$ cat src/rtl/counter_updn_pkg.sv
// ============================================================================
//  counter_updn_pkg : step encoding shared by the up/down modulo counter
//  Revision: 1.0
// ============================================================================
`default_nettype none

package counter_updn_pkg;

    // What the counter does on a given clock edge, in decreasing priority.
    typedef enum logic [2:0] {
        STEP_HOLD = 3'd0,
        STEP_CLR  = 3'd1,
        STEP_LOAD = 3'd2,
        STEP_INC  = 3'd3,
        STEP_DEC  = 3'd4
    } step_e;

    function automatic step_e select_step(input logic clr, input logic load,
                                          input logic en,  input logic up);
        if (clr)       return STEP_CLR;
        else if (load) return STEP_LOAD;
        else if (en)   return up ? STEP_INC : STEP_DEC;
        else           return STEP_HOLD;
    endfunction

endpackage

`default_nettype wire

$ cat src/rtl/counter_updn.sv
// ============================================================================
//  counter_updn : up/down counter with load, programmable modulo, wrap or
//                 saturate at the bounds, and registered ovf/unf pulses
//  Revision: 1.0
// ============================================================================
`default_nettype none

module counter_updn
    import counter_updn_pkg::*;
#(
    parameter int CNTR_WIDTH = 8,
    parameter int CNTR_MAX   = 2**CNTR_WIDTH - 1,
    parameter int SATURATE   = 0
) (
    input  logic                  clk,
    input  logic                  rst_n,
    input  logic                  clr,
    input  logic                  en,
    input  logic                  up,
    input  logic                  load,
    input  logic [CNTR_WIDTH-1:0] load_val,
    output logic [CNTR_WIDTH-1:0] cnt,
    output logic                  at_max,
    output logic                  at_zero,
    output logic                  ovf,
    output logic                  unf
);

    localparam logic [CNTR_WIDTH-1:0] MAX_C  = CNTR_WIDTH'(CNTR_MAX);
    localparam logic [CNTR_WIDTH-1:0] ONE_C  = CNTR_WIDTH'(1);
    localparam logic [CNTR_WIDTH-1:0] ZERO_C = '0;
    localparam logic                  SAT_C  = (SATURATE != 0);

    logic [CNTR_WIDTH-1:0] cnt_q, cnt_d;
    logic                  ovf_q, ovf_d;
    logic                  unf_q, unf_d;
    step_e                 step;

    assign step = select_step(clr, load, en, up);

    // Bound steps never form cnt+1 / cnt-1, so no value outside 0..MAX is built.
    always_comb begin
        cnt_d = cnt_q;
        ovf_d = 1'b0;
        unf_d = 1'b0;
        case (step)
            STEP_CLR:  cnt_d = ZERO_C;
            STEP_LOAD: cnt_d = (load_val > MAX_C) ? MAX_C : load_val;
            STEP_INC: begin
                if (cnt_q == MAX_C) begin
                    ovf_d = 1'b1;
                    cnt_d = SAT_C ? MAX_C : ZERO_C;
                end else begin
                    cnt_d = cnt_q + ONE_C;
                end
            end
            STEP_DEC: begin
                if (cnt_q == ZERO_C) begin
                    unf_d = 1'b1;
                    cnt_d = SAT_C ? ZERO_C : MAX_C;
                end else begin
                    cnt_d = cnt_q - ONE_C;
                end
            end
            default: cnt_d = cnt_q;
        endcase
    end

    always_ff @(posedge clk or negedge rst_n) begin
        if (!rst_n) begin
            cnt_q <= ZERO_C;
            ovf_q <= 1'b0;
            unf_q <= 1'b0;
        end else begin
            cnt_q <= cnt_d;
            ovf_q <= ovf_d;
            unf_q <= unf_d;
        end
    end

    assign cnt     = cnt_q;
    assign ovf     = ovf_q;
    assign unf     = unf_q;
    assign at_max  = (cnt_q == MAX_C);
    assign at_zero = (cnt_q == ZERO_C);

endmodule

`default_nettype wire

$ cat config.mk
export PLATFORM = ihp-sg13g2
export DESIGN_NAME = counter_updn
export DESIGN_NICKNAME = d
export VERILOG_FILES = /design/src/rtl/counter_updn_pkg.sv /design/src/rtl/counter_updn.sv
export SDC_FILE = /design/constraint.sdc
export NUM_CORES = 1
export LEC_CHECK = 0
export ABC_AREA = 1
export BUFFER_PORTS_ARGS = -buffer_cell sg13g2_buf_1
export CORE_AREA = 20 20 83 86
export CTS_BUF_LIST = sg13g2_buf_8
export CTS_CLUSTER_DIAMETER = 50
export CTS_CLUSTER_SIZE = 6
export DETAILED_ROUTE_END_ITERATION = 6
export DIE_AREA = 0 0 103 106
export PLACE_DENSITY = 0.66
export SLEW_MARGIN = 10
export SYNTH_ARGS = -nofsm -noshare
export SYNTH_HDL_FRONTEND = slang
export SYNTH_SLANG_ARGS = --single-unit
$ cat constraint.sdc
create_clock -name clk -period 1.1 [get_ports clk]
set_clock_uncertainty 0.05 [all_clocks]
set_input_delay 0.165 -clock clk [delete_from_list [all_inputs] [get_ports clk]]
set_output_delay 0.165 -clock clk [all_outputs]
set_load 0.05 [all_outputs]
==> impl_metrics.csv, run 1 <==
group,metric,value,unit
clocking,cts_made_buffers,3,
layout,fill_cells,250,
timing,max_slew_margin,91.14,%
setup_path,crit_family,"simple AND/OR/NAND/NOR gates",
timing,rsz0062_at_grt,"true",
route,dr.pass1.iters,4,
route,wl_metal2,1.555,mm
setup_path,crit_path_start_kind,"flop",
clocking,cts_max_level,1,
layout,syn2layout_area_growth,36.36,%
logic_synthesis,yosysSeqAreaShare,40.24,%
timing,report.final.hold_viol_count,0,
setup_path,worstPathRequired,0.88,ns
logic_synthesis,ys.flop_type,"dfrbpq_1",
setup_path,critPathArrivalTime,0.93,ns
floorplanning,num_io_pins,26,
run_status,status,"finished with violations",
route,viasPerCell,5.317,
run_status,violations,"setup timing",
logic_synthesis,synthCells,93,
clocking,root_buffer,"buf_8",
timing,min_period_over_period,104.4,%
layout,drive_gt1_share,17.27,%
grt,grt_max_degree,9,
grt,grt_pass1_vias,762,
timing,fmax,870.8,MHz
logic_synthesis,ys_types,19,
placement,dp_hpwl,2.371,mm
grt,grt_overflow,0,
layout,register_area,495.3,um2
clocking,cts_tree,"built",
floorplanning,tap_cells,0,
logic_synthesis,syn_nets,107,
grt,grt_pass1_wl,4.766,mm
placement,gp_congestion,0.5134,
clocking,cts_buffer_depth,2,
layout,multi_input_area,682.2,um2
clocking,hold_buffers,0,
floorplanning,die_h,106,um
clocking,path_clk_slew,0.03,ns
timing,min_period,1.148,ns
route,drc_errors,0,
run,max_cap_viol_count,0,
route,wl,3.020,mm
logic_synthesis,yosysWarnings,1,
timing,finalMaxSlewViolations,0,
timing,setup_violations,2,
route,metal3WireLength,1.415,mm
min_path,hp-class,"in -> reg",
floorplanning,die_x,103,um
setup_path,crit_path_cell_trace,"nand3_1 > nor3_2 > nand4_1 > inv_2 > buf_8",
setup_path,cp_max_fo,5,
logic_synthesis,avgSynthCellArea,13.09,um2
setup_path,cp_slowest_stage_delay,0.20,ns
grt,antenna_found_initial,0,
placement,placedCellCount,128,
logic_synthesis,ys_seq_elements,10,
pwr,worst_ir_drop_vdd,2.211,mV
timing,setup_tns,-0.09546,ns
setup_path,path_depth,5,
floorplanning,core,3774,um2
route,detail-route-antenna-nets,0,
floorplanning,die_area,10920,um2
logic_synthesis,syn-cell-area,1217,um2
placement,portBuffers,25,
timing,fin_ws,-0.04834,ns
layout,final_cell_count_no_fill,139,
setup_path,path_class,"reg -> out",
clocking,cts_sinks,10,
floorplanning,start_util,32.26,%
timing,fanout_violations,0,
grt,grtUsageTotal,4.084,%
setup_path,reg2regPathDepth,8,
layout,nNetsFinal,154,
min_path,holdPathStages,3,
setup_path,slowest_stage,"dfrbpq_2",
route,drt-initial-drc-count,61,
route,highest_layer,"Metal4",
setup_path,crit_buf_inv,2,
route,wl_per_cell,21.73,um
layout,num_antenna_cells,0,
setup_path,critPathCaptureType,"primary output",
timing,tightest_slew,0.2221,ns
floorplanning,rows,16,
pwr,power_density,631.5,nW/um2
route,wl_metal4,49,um
clocking,clk_latency,0.13,ns
pwr,p_leak,138.2,nW
route,vias,739,
path summary, 6_finish.rpt:
kind,slack [ns],to,start
min,0.19,cnt[6],load_val[6]
max,-0.05,at_max,cnt[1]
min reg2reg,0.31,cnt[4],cnt[4]
min in group asynchronous,0.28,cnt[6],rst_n
max reg2reg,-0.05,cnt[7],cnt[1]
max in group asynchronous,0.54,unf,rst_n
final cells by class:
class / count / area share [%]
multi-input cells: 73 / 41.09
flip-flops and latches: 10 / 29.84
repair buffers: 43 / 21.31
clock buffers: 3 / 4.262
inverters: 9 / 3.169
clock inverters: 1 / 0.3279
registers in the layout, summed over array words and instances, names as in the netlist:
register / cells
cnt: 8
unf: 1
ovf: 1
metrics by stage:
step,cell area [um2],hold WS [ns],setup slack [ns],utilization [%],total power [mW]
global placement,1520,0.2899,0.07110,40.29,0.7380
CTS,1618,0.1916,-0.03198,42.88,1.055
global route,1660,0.2019,-0.1221,43.99,1.091
finish,1660,0.1946,-0.04834,43.99,1.048
detailed placement,1520,0.3034,0.03508,40.29,0.7411
floorplan,1230,0.2120,-0.06451,-,0.6699
timing repair:
action                     in CTS  in global routing
setup endpoints to repair       2                  6
gates cloned                    0                  0
setup buffers                   3                  5
gates resized for setup         0                  5
pin swaps                       0                  5
cells in the final DEF (no fill, tap or decap), drive strengths merged:
| master | instances |
|---|---|
| buf | 46 |
| nand2 | 25 |
| nand3 | 11 |
| inv | 10 |
| dfrbpq | 10 |
| nor2 | 7 |
| nor2b | 6 |
| nand4 | 5 |
| nor3 | 4 |
| xnor2 | 3 |
| a22oi | 3 |
| nand2b | 3 |
| o21ai | 3 |
| a21o | 2 |
| a21oi | 1 |
routing by layer:
| layer | track usage, % | vias up |
|---|---|---|
| Metal5 | 0 | - |
| Metal3 | 6.452 | 8 |
| Metal4 | 0 | 0 |
| Metal2 | 10.48 | 322 |
| Metal1 | - | 409 |
worst reg2reg max path, stage delays in order (launching register included):
cell	delay (ns)
dfrbpq_2	0.20
nand3_1	0.12
nor3_2	0.15
nand4_1	0.18
buf_2	0.13
nand2_2	0.03
nor2b_1	0.04
nor2b_1	0.06
nand3_1	0.06
cells in the mapped netlist, types with 3 or more instances:
cell | n | area share (%)
nand4_1 | 5 | 4.5
nand2b_1 | 3 | 2.2
xnor2_1 | 3 | 3.6
nand2_1 | 24 | 14
inv_1 | 9 | 4.0
dfrbpq_1 | 10 | 40
nand3_1 | 11 | 8.2
o21ai_1 | 3 | 2.2
nor2b_1 | 5 | 3.7
nor2_1 | 5 | 3.0
a22oi_1 | 3 | 2.7
power breakdown:
part	internal, mW	switching [mW]	total [mW]
Combinational	0.0754	0.130	0.205
Clock	0.204	0.0997	0.303
Sequential	0.524	0.0161	0.540
cell families (layout without fill, tap and decap cells):
kind of cell	count (synthesis)	after routing	synth area share, %
xor+xnor	3	3	3.577
buf+inv	10	56	4.620
flops	10	10	40.24
compound gates	9	9	7.741
simple gates	61	61	43.82
Note: power is estimated with default switching activity, not from simulation.
==> run 2: changes to the inputs <==
--- a/constraint.sdc
+++ b/constraint.sdc
@@ -4,2 +4,2 @@
 set_output_delay 0.165 -clock clk [all_outputs]
-set_load 0.05 [all_outputs]
+set_load 0.02 [all_outputs]
==> run 2 against run 1 <==
- the run still ends with setup timing unresolved
- critical path depth did not move
- via count grew 6.0%
- register-to-register slack improved by 0.04 ns
- sequential share of layout area increased by 0.20 points
- non-clock buffer count is 3 higher
- first-iteration DRC count is 11% lower
- die area is the same
- final cell count grew 1.4%
==> impl_metrics.csv, run 2 (same netlist as run 1, synthesis figures left out) <==
group,metric,value,unit
run_status,status,"finished with violations",
run_status,violations,"setup timing",
floorplanning,tap_cells,0,
layout,final_area,1649,um2
clocking,cts_buffer_depth,2,
timing,fanout_violations,0,
grt,grt_max_degree,9,
timing,min_period_over_period,101.1,%
floorplanning,num_io_pins,26,
setup_path,critPathArrivalTime,0.90,ns
floorplanning,start_util,32.26,%
setup_path,worstPathRequired,0.88,ns
layout,final_cell_count_no_fill,141,
route,dr.pass1.iters,4,
route,wl_per_cell,21.43,um
floorplanning,core,3774,um2
grt,grt_overflow,0,
layout,drive_gt1_share,13.48,%
clocking,cts_tree,"built",
placement,gp_congestion,0.5133,
grt,grt_pass1_wl,4.752,mm
clocking,clk_latency,0.13,ns
grt,grt_pass1_vias,776,
layout,final_common_cell,"buf_1",
clocking,cts_sinks,10,
pwr,worst_ir_drop_vdd,3.535,mV
layout,fill_cells,240,
pwr,power,1.010,mW
layout,multi_input_area,675.0,um2
placement,dp_hpwl,2.292,mm
setup_path,cp_max_fo,6,
timing,fin_ws,-0.01263,ns
placement,placedCellCount,131,
setup_path,reg2regPathDepth,8,
floorplanning,die_area,10920,um2
route,viasPerCell,5.553,
timing,tightest_slew,0.2342,ns
route,drt-initial-drc-count,54,
run,max_cap_viol_count,0,
layout,num_antenna_cells,0,
pwr,power_density,612.5,nW/um2
layout,largest_reg_flops,8,
min_path,hp-class,"in -> reg",
setup_path,critPathCaptureType,"primary output",
timing,report.final.hold_viol_count,0,
layout,nNetsFinal,157,
route,vias,783,
timing,max_slew_margin,90.66,%
placement,portBuffers,25,
timing,finalMaxSlewViolations,0,
layout,layout_common_cells,"40 x buf_1, 24 x nand2_1, 11 x nand3_1, 9 x inv_1, 7 x dfrbpq_1",
layout,syn2layout_area_growth,35.47,%
timing,fmax,898.8,MHz
placement,placed_cell_area,1501,um2
setup_path,crit_path_start_kind,"flop",
layout,register_area,495.3,um2
floorplanning,die_h,106,um
grt,grtUsageTotal,3.998,%
clocking,cts_max_level,1,
clocking,path_clk_slew,0.03,ns
timing,setup_violations,2,
clocking,root_buffer,"buf_8",
pwr,p_leak,140.7,nW
route,drc_errors,0,
route,wl,3.021,mm
timing,min_period,1.113,ns
timing,setup_tns,-0.01803,ns
grt,antenna_found_initial,0,
timing,rsz0062_at_grt,"true",
setup_path,path_class,"reg -> out",
floorplanning,die_x,103,um
clocking,cts_made_buffers,3,
clocking,hold_buffers,0,
floorplanning,rows,16,
min_path,holdPathStages,3,
route,detail-route-antenna-nets,0,
run 2: final timing paths:
| check | start | slack [ns] | end |
|---|---|---|---|
| worst max-delay path | cnt[1] | -0.01 | at_max |
| worst min-delay path | load_val[1] | 0.19 | cnt[1] |
| worst max register to register | cnt[1] | -0.01 | cnt[7] |
| worst min register to register | cnt[4] | 0.31 | cnt[4] |
| max in group asynchronous | rst_n | 0.51 | cnt[5] |
| min in group asynchronous | rst_n | 0.35 | cnt[1] |
run 2: repair_timing:
item                                   CTS  global route
endpoints found under the hold margin    0             0
setup buffers                            2             5
setup endpoints to repair                2             5
pin swaps                                1             5
gates resized for setup                  2             5
run 2: metal layers:
layer / track usage, % / vias up / wire (um)
Metal1: - / 416 / -
Metal2: 9.655 / 335 / 1447
Metal3: 6.550 / 32 / 1440
Metal5: 0 / - / 0
Metal4: 0.2759 / 0 / 133
run 2: where the power goes:
part | internal [mW] | switching, mW
registers | 0.524 | 0.0164
logic | 0.0751 | 0.0981
clock network | 0.201 | 0.0959
run 2: cell type report:
type | count | share of cell area, %
repair buffers | 46 | 21.78
inverters | 9 | 2.970
multi-input cells | 73 | 40.92
flip-flops and latches | 10 | 30.03
clock buffers | 3 | 4.290
run 2: metrics by stage:
step	util, %	worst slack, ns	hold slack (ns)
after floorplan	-	0.0008905	0.2120
after global placement	39.76	0.1056	0.2905
after detailed placement	39.76	0.08918	0.2946
after CTS	42.12	-0.004443	0.1914
after global routing	43.70	-0.1038	0.1936
final	43.70	-0.01263	0.1942
run 2: worst max-delay path: stages, from the launching register on:
cell	delay [ns]
dfrbpq_2	0.21
nand3_1	0.12
nor3_2	0.15
nand4_1	0.13
inv_1	0.05
buf_2	0.10
==> run 3: changes to the inputs <==
--- a/config.mk
+++ b/config.mk
@@ -8,2 +8,3 @@
 export ABC_AREA = 1
+export ABC_CLOCK_PERIOD_IN_PS = 1100
 export BUFFER_PORTS_ARGS = -buffer_cell sg13g2_buf_1
==> constraint.sdc (replaced) <==
create_clock -name clk -period 1.1 [get_ports clk]
set_clock_uncertainty 0.05 [all_clocks]
set_input_delay 0.11 -clock clk [delete_from_list [all_inputs] [get_ports clk]]
set_output_delay 0.11 -clock clk [all_outputs]
set_load 0.02 [all_outputs]
==> run 3 against run 2 <==
- the run still ends with setup timing unresolved
- count of clock-buffer cells in the layout unchanged
- register-to-register slack worse by 0.02 ns
- first-iteration DRC count up 9.3%
- clock power down 1%
- sequential share of layout area down 0.53 points
- hold slack worse by 0.054 ns
==> impl_metrics.csv, run 3 (same netlist as run 1, synthesis figures left out) <==
group,metric,value,unit
run,max_cap_viol_count,0,
clocking,cts_made_buffers,3,
layout,register_area,493.5,um2
layout,syn2layout_area_growth,37.41,%
min_path,hp-class,"in -> reg",
floorplanning,start_util,32.26,%
grt,grt_overflow,0,
grt,antenna_found_initial,0,
layout,final_cell_count_no_fill,143,
floorplanning,die_x,103,um
layout,fill_cells,259,
setup_path,slowest_stage,"dfrbpq_2",
route,viasPerCell,5.497,
clocking,cts_max_level,1,
grt,grt_pass1_wl,4.723,mm
floorplanning,tap_cells,0,
route,detail-route-antenna-nets,0,
clocking,clk_latency,0.12,ns
pwr,power_density,614.4,nW/um2
route,drt-initial-drc-count,59,
timing,setup_violations,2,
layout,multi_input_area,675.0,um2
setup_path,crit_path_cell_trace,"nor3_2 > nand3_1 > nor2_2 > nand2_2 > buf_1 > xnor2_1 > nand2_1 > nand3_1",
clocking,cts_tree,"built",
setup_path,critPathArrivalTime,1.08,ns
setup_path,critPathMostFrequentCell,"nand3_1",
floorplanning,core,3774,um2
layout,layout_common_cells,"44 x buf_1, 24 x nand2_1, 11 x nand3_1, 9 x inv_1, 8 x dfrbpq_1",
timing,report.final.hold_viol_count,0,
setup_path,setup.worst_path.end,"cnt[7]",
run_status,status,"finished with violations",
setup_path,crit_path_start_kind,"flop",
floorplanning,die_h,106,um
setup_path,worstPathRequired,1.05,ns
timing,tightest_slew,0.2012,ns
layout,final_area,1673,um2
pwr,p_leak,136.0,nW
pwr,worst_ir_drop_vdd,4.226,mV
route,dr.pass1.iters,4,
timing,min_period_over_period,102.8,%
setup_path,cp_slowest_stage_delay,0.20,ns
clocking,cts_buffer_depth,2,
placement,placedCellCount,129,
timing,min_period,1.131,ns
setup_path,critPathCaptureType,"flop",
clocking,root_buffer,"buf_8",
grt,grtUsageTotal,3.921,%
placement,placed_cell_area,1482,um2
timing,fin_ws,-0.03108,ns
setup_path,reg2regPathDepth,8,
timing,finalMaxSlewViolations,0,
timing,max_slew_margin,91.98,%
layout,nNetsFinal,159,
placement,dp_hpwl,2.280,mm
layout,drive_gt1_share,11.19,%
route,drc_errors,0,
setup_path,path_class,"reg -> reg",
grt,grt_pass1_vias,767,
layout,final_common_cell,"buf_1",
clocking,path_clk_slew,0.03,ns
grt,grt_max_degree,9,
floorplanning,die_area,10920,um2
setup_path,timing.rr.start,"cnt[0]",
timing,fanout_violations,0,
setup_path,rrSetupSlack,-0.03,ns
setup_path,worstSetupStartpoint,"cnt[0]",
floorplanning,num_io_pins,26,
route,vias,786,
layout,largest_reg_flops,8,
placement,gp_congestion,0.5160,
run_status,violations,"setup timing",
setup_path,r2r_end,"cnt[7]",
floorplanning,rows,16,
timing,rsz0062_at_grt,"true",
timing,setup_tns,-0.04004,ns
layout,num_antenna_cells,0,
timing,fmax,884.1,MHz
setup_path,cp_max_fo,5,
route,wl_per_cell,20.95,um
clocking,cts_sinks,10,
placement,portBuffers,25,
route,wl,2.996,mm
run 3: report_power, final:
group          switching (mW)  internal [mW]
clock                  0.0921          0.201
combinational           0.104         0.0915
sequential             0.0168          0.523
run 3: worst min path at each step:
| stage | slack (ns) | depth (start not counted) | from | endpoint |
|---|---|---|---|---|
| after CTS | 0.13 | 3 | load_val[6] | cnt[6] |
| after global routing | 0.16 | 3 | load_val[6] | cnt[6] |
| final | 0.14 | 3 | load_val[5] | cnt[5] |
| after floorplan | 0.16 | 0 | rst_n | cnt[2] |
| after global placement | 0.26 | 3 | load_val[6] | cnt[6] |
| after detailed placement | 0.27 | 3 | load_val[6] | cnt[6] |
run 3: per-layer routing:
metal	part of all wire, %	track usage (%)	wire length, um	vias up
Metal1	-	-	-	418
Metal5	0.27	0	8	-
Metal4	2.8	0	83	2
Metal3	49	6.682	1463	15
Metal2	48	9.379	1441	351
run 3: repair_timing:
action / CTS / global route
setup buffers: 2 / 10
hold buffers: 0 / 0
pin swaps: 2 / 7
endpoints found under the hold margin: 0 / 0
cloned: 0 / 0
setup endpoints to repair: 2 / 5
resized for setup: 1 / 6
run 3: area by class of cell:
class                      instances  area share (%)
clock buffer                       3           4.230
timing repair buffer              48           22.99
sequential                        10           29.50
inverter                           9           2.928
multi-input combinational         73           40.35
run 3: through the flow:
stage	setup WS, ns	util (%)	hold WS (ns)	power [mW]
after global placement	0.1008	39.28	0.2632	0.6963
after global routing	-0.1045	44.33	0.1551	1.075
after detailed placement	0.07345	39.28	0.2653	0.6984
after floorplan	0.004260	-	0.1570	0.6361
final	-0.03108	44.33	0.1397	1.028
after CTS	0.002201	41.59	0.1348	1.002
run 3: worst max-delay path, delay by kind of cell (launching register included):
kind,cells,cell delay [ns]
XOR/XNOR,1,0.09
buffers and inverters,1,0.09
flip-flops,1,0.20
AND/OR/NAND/NOR,6,0.57
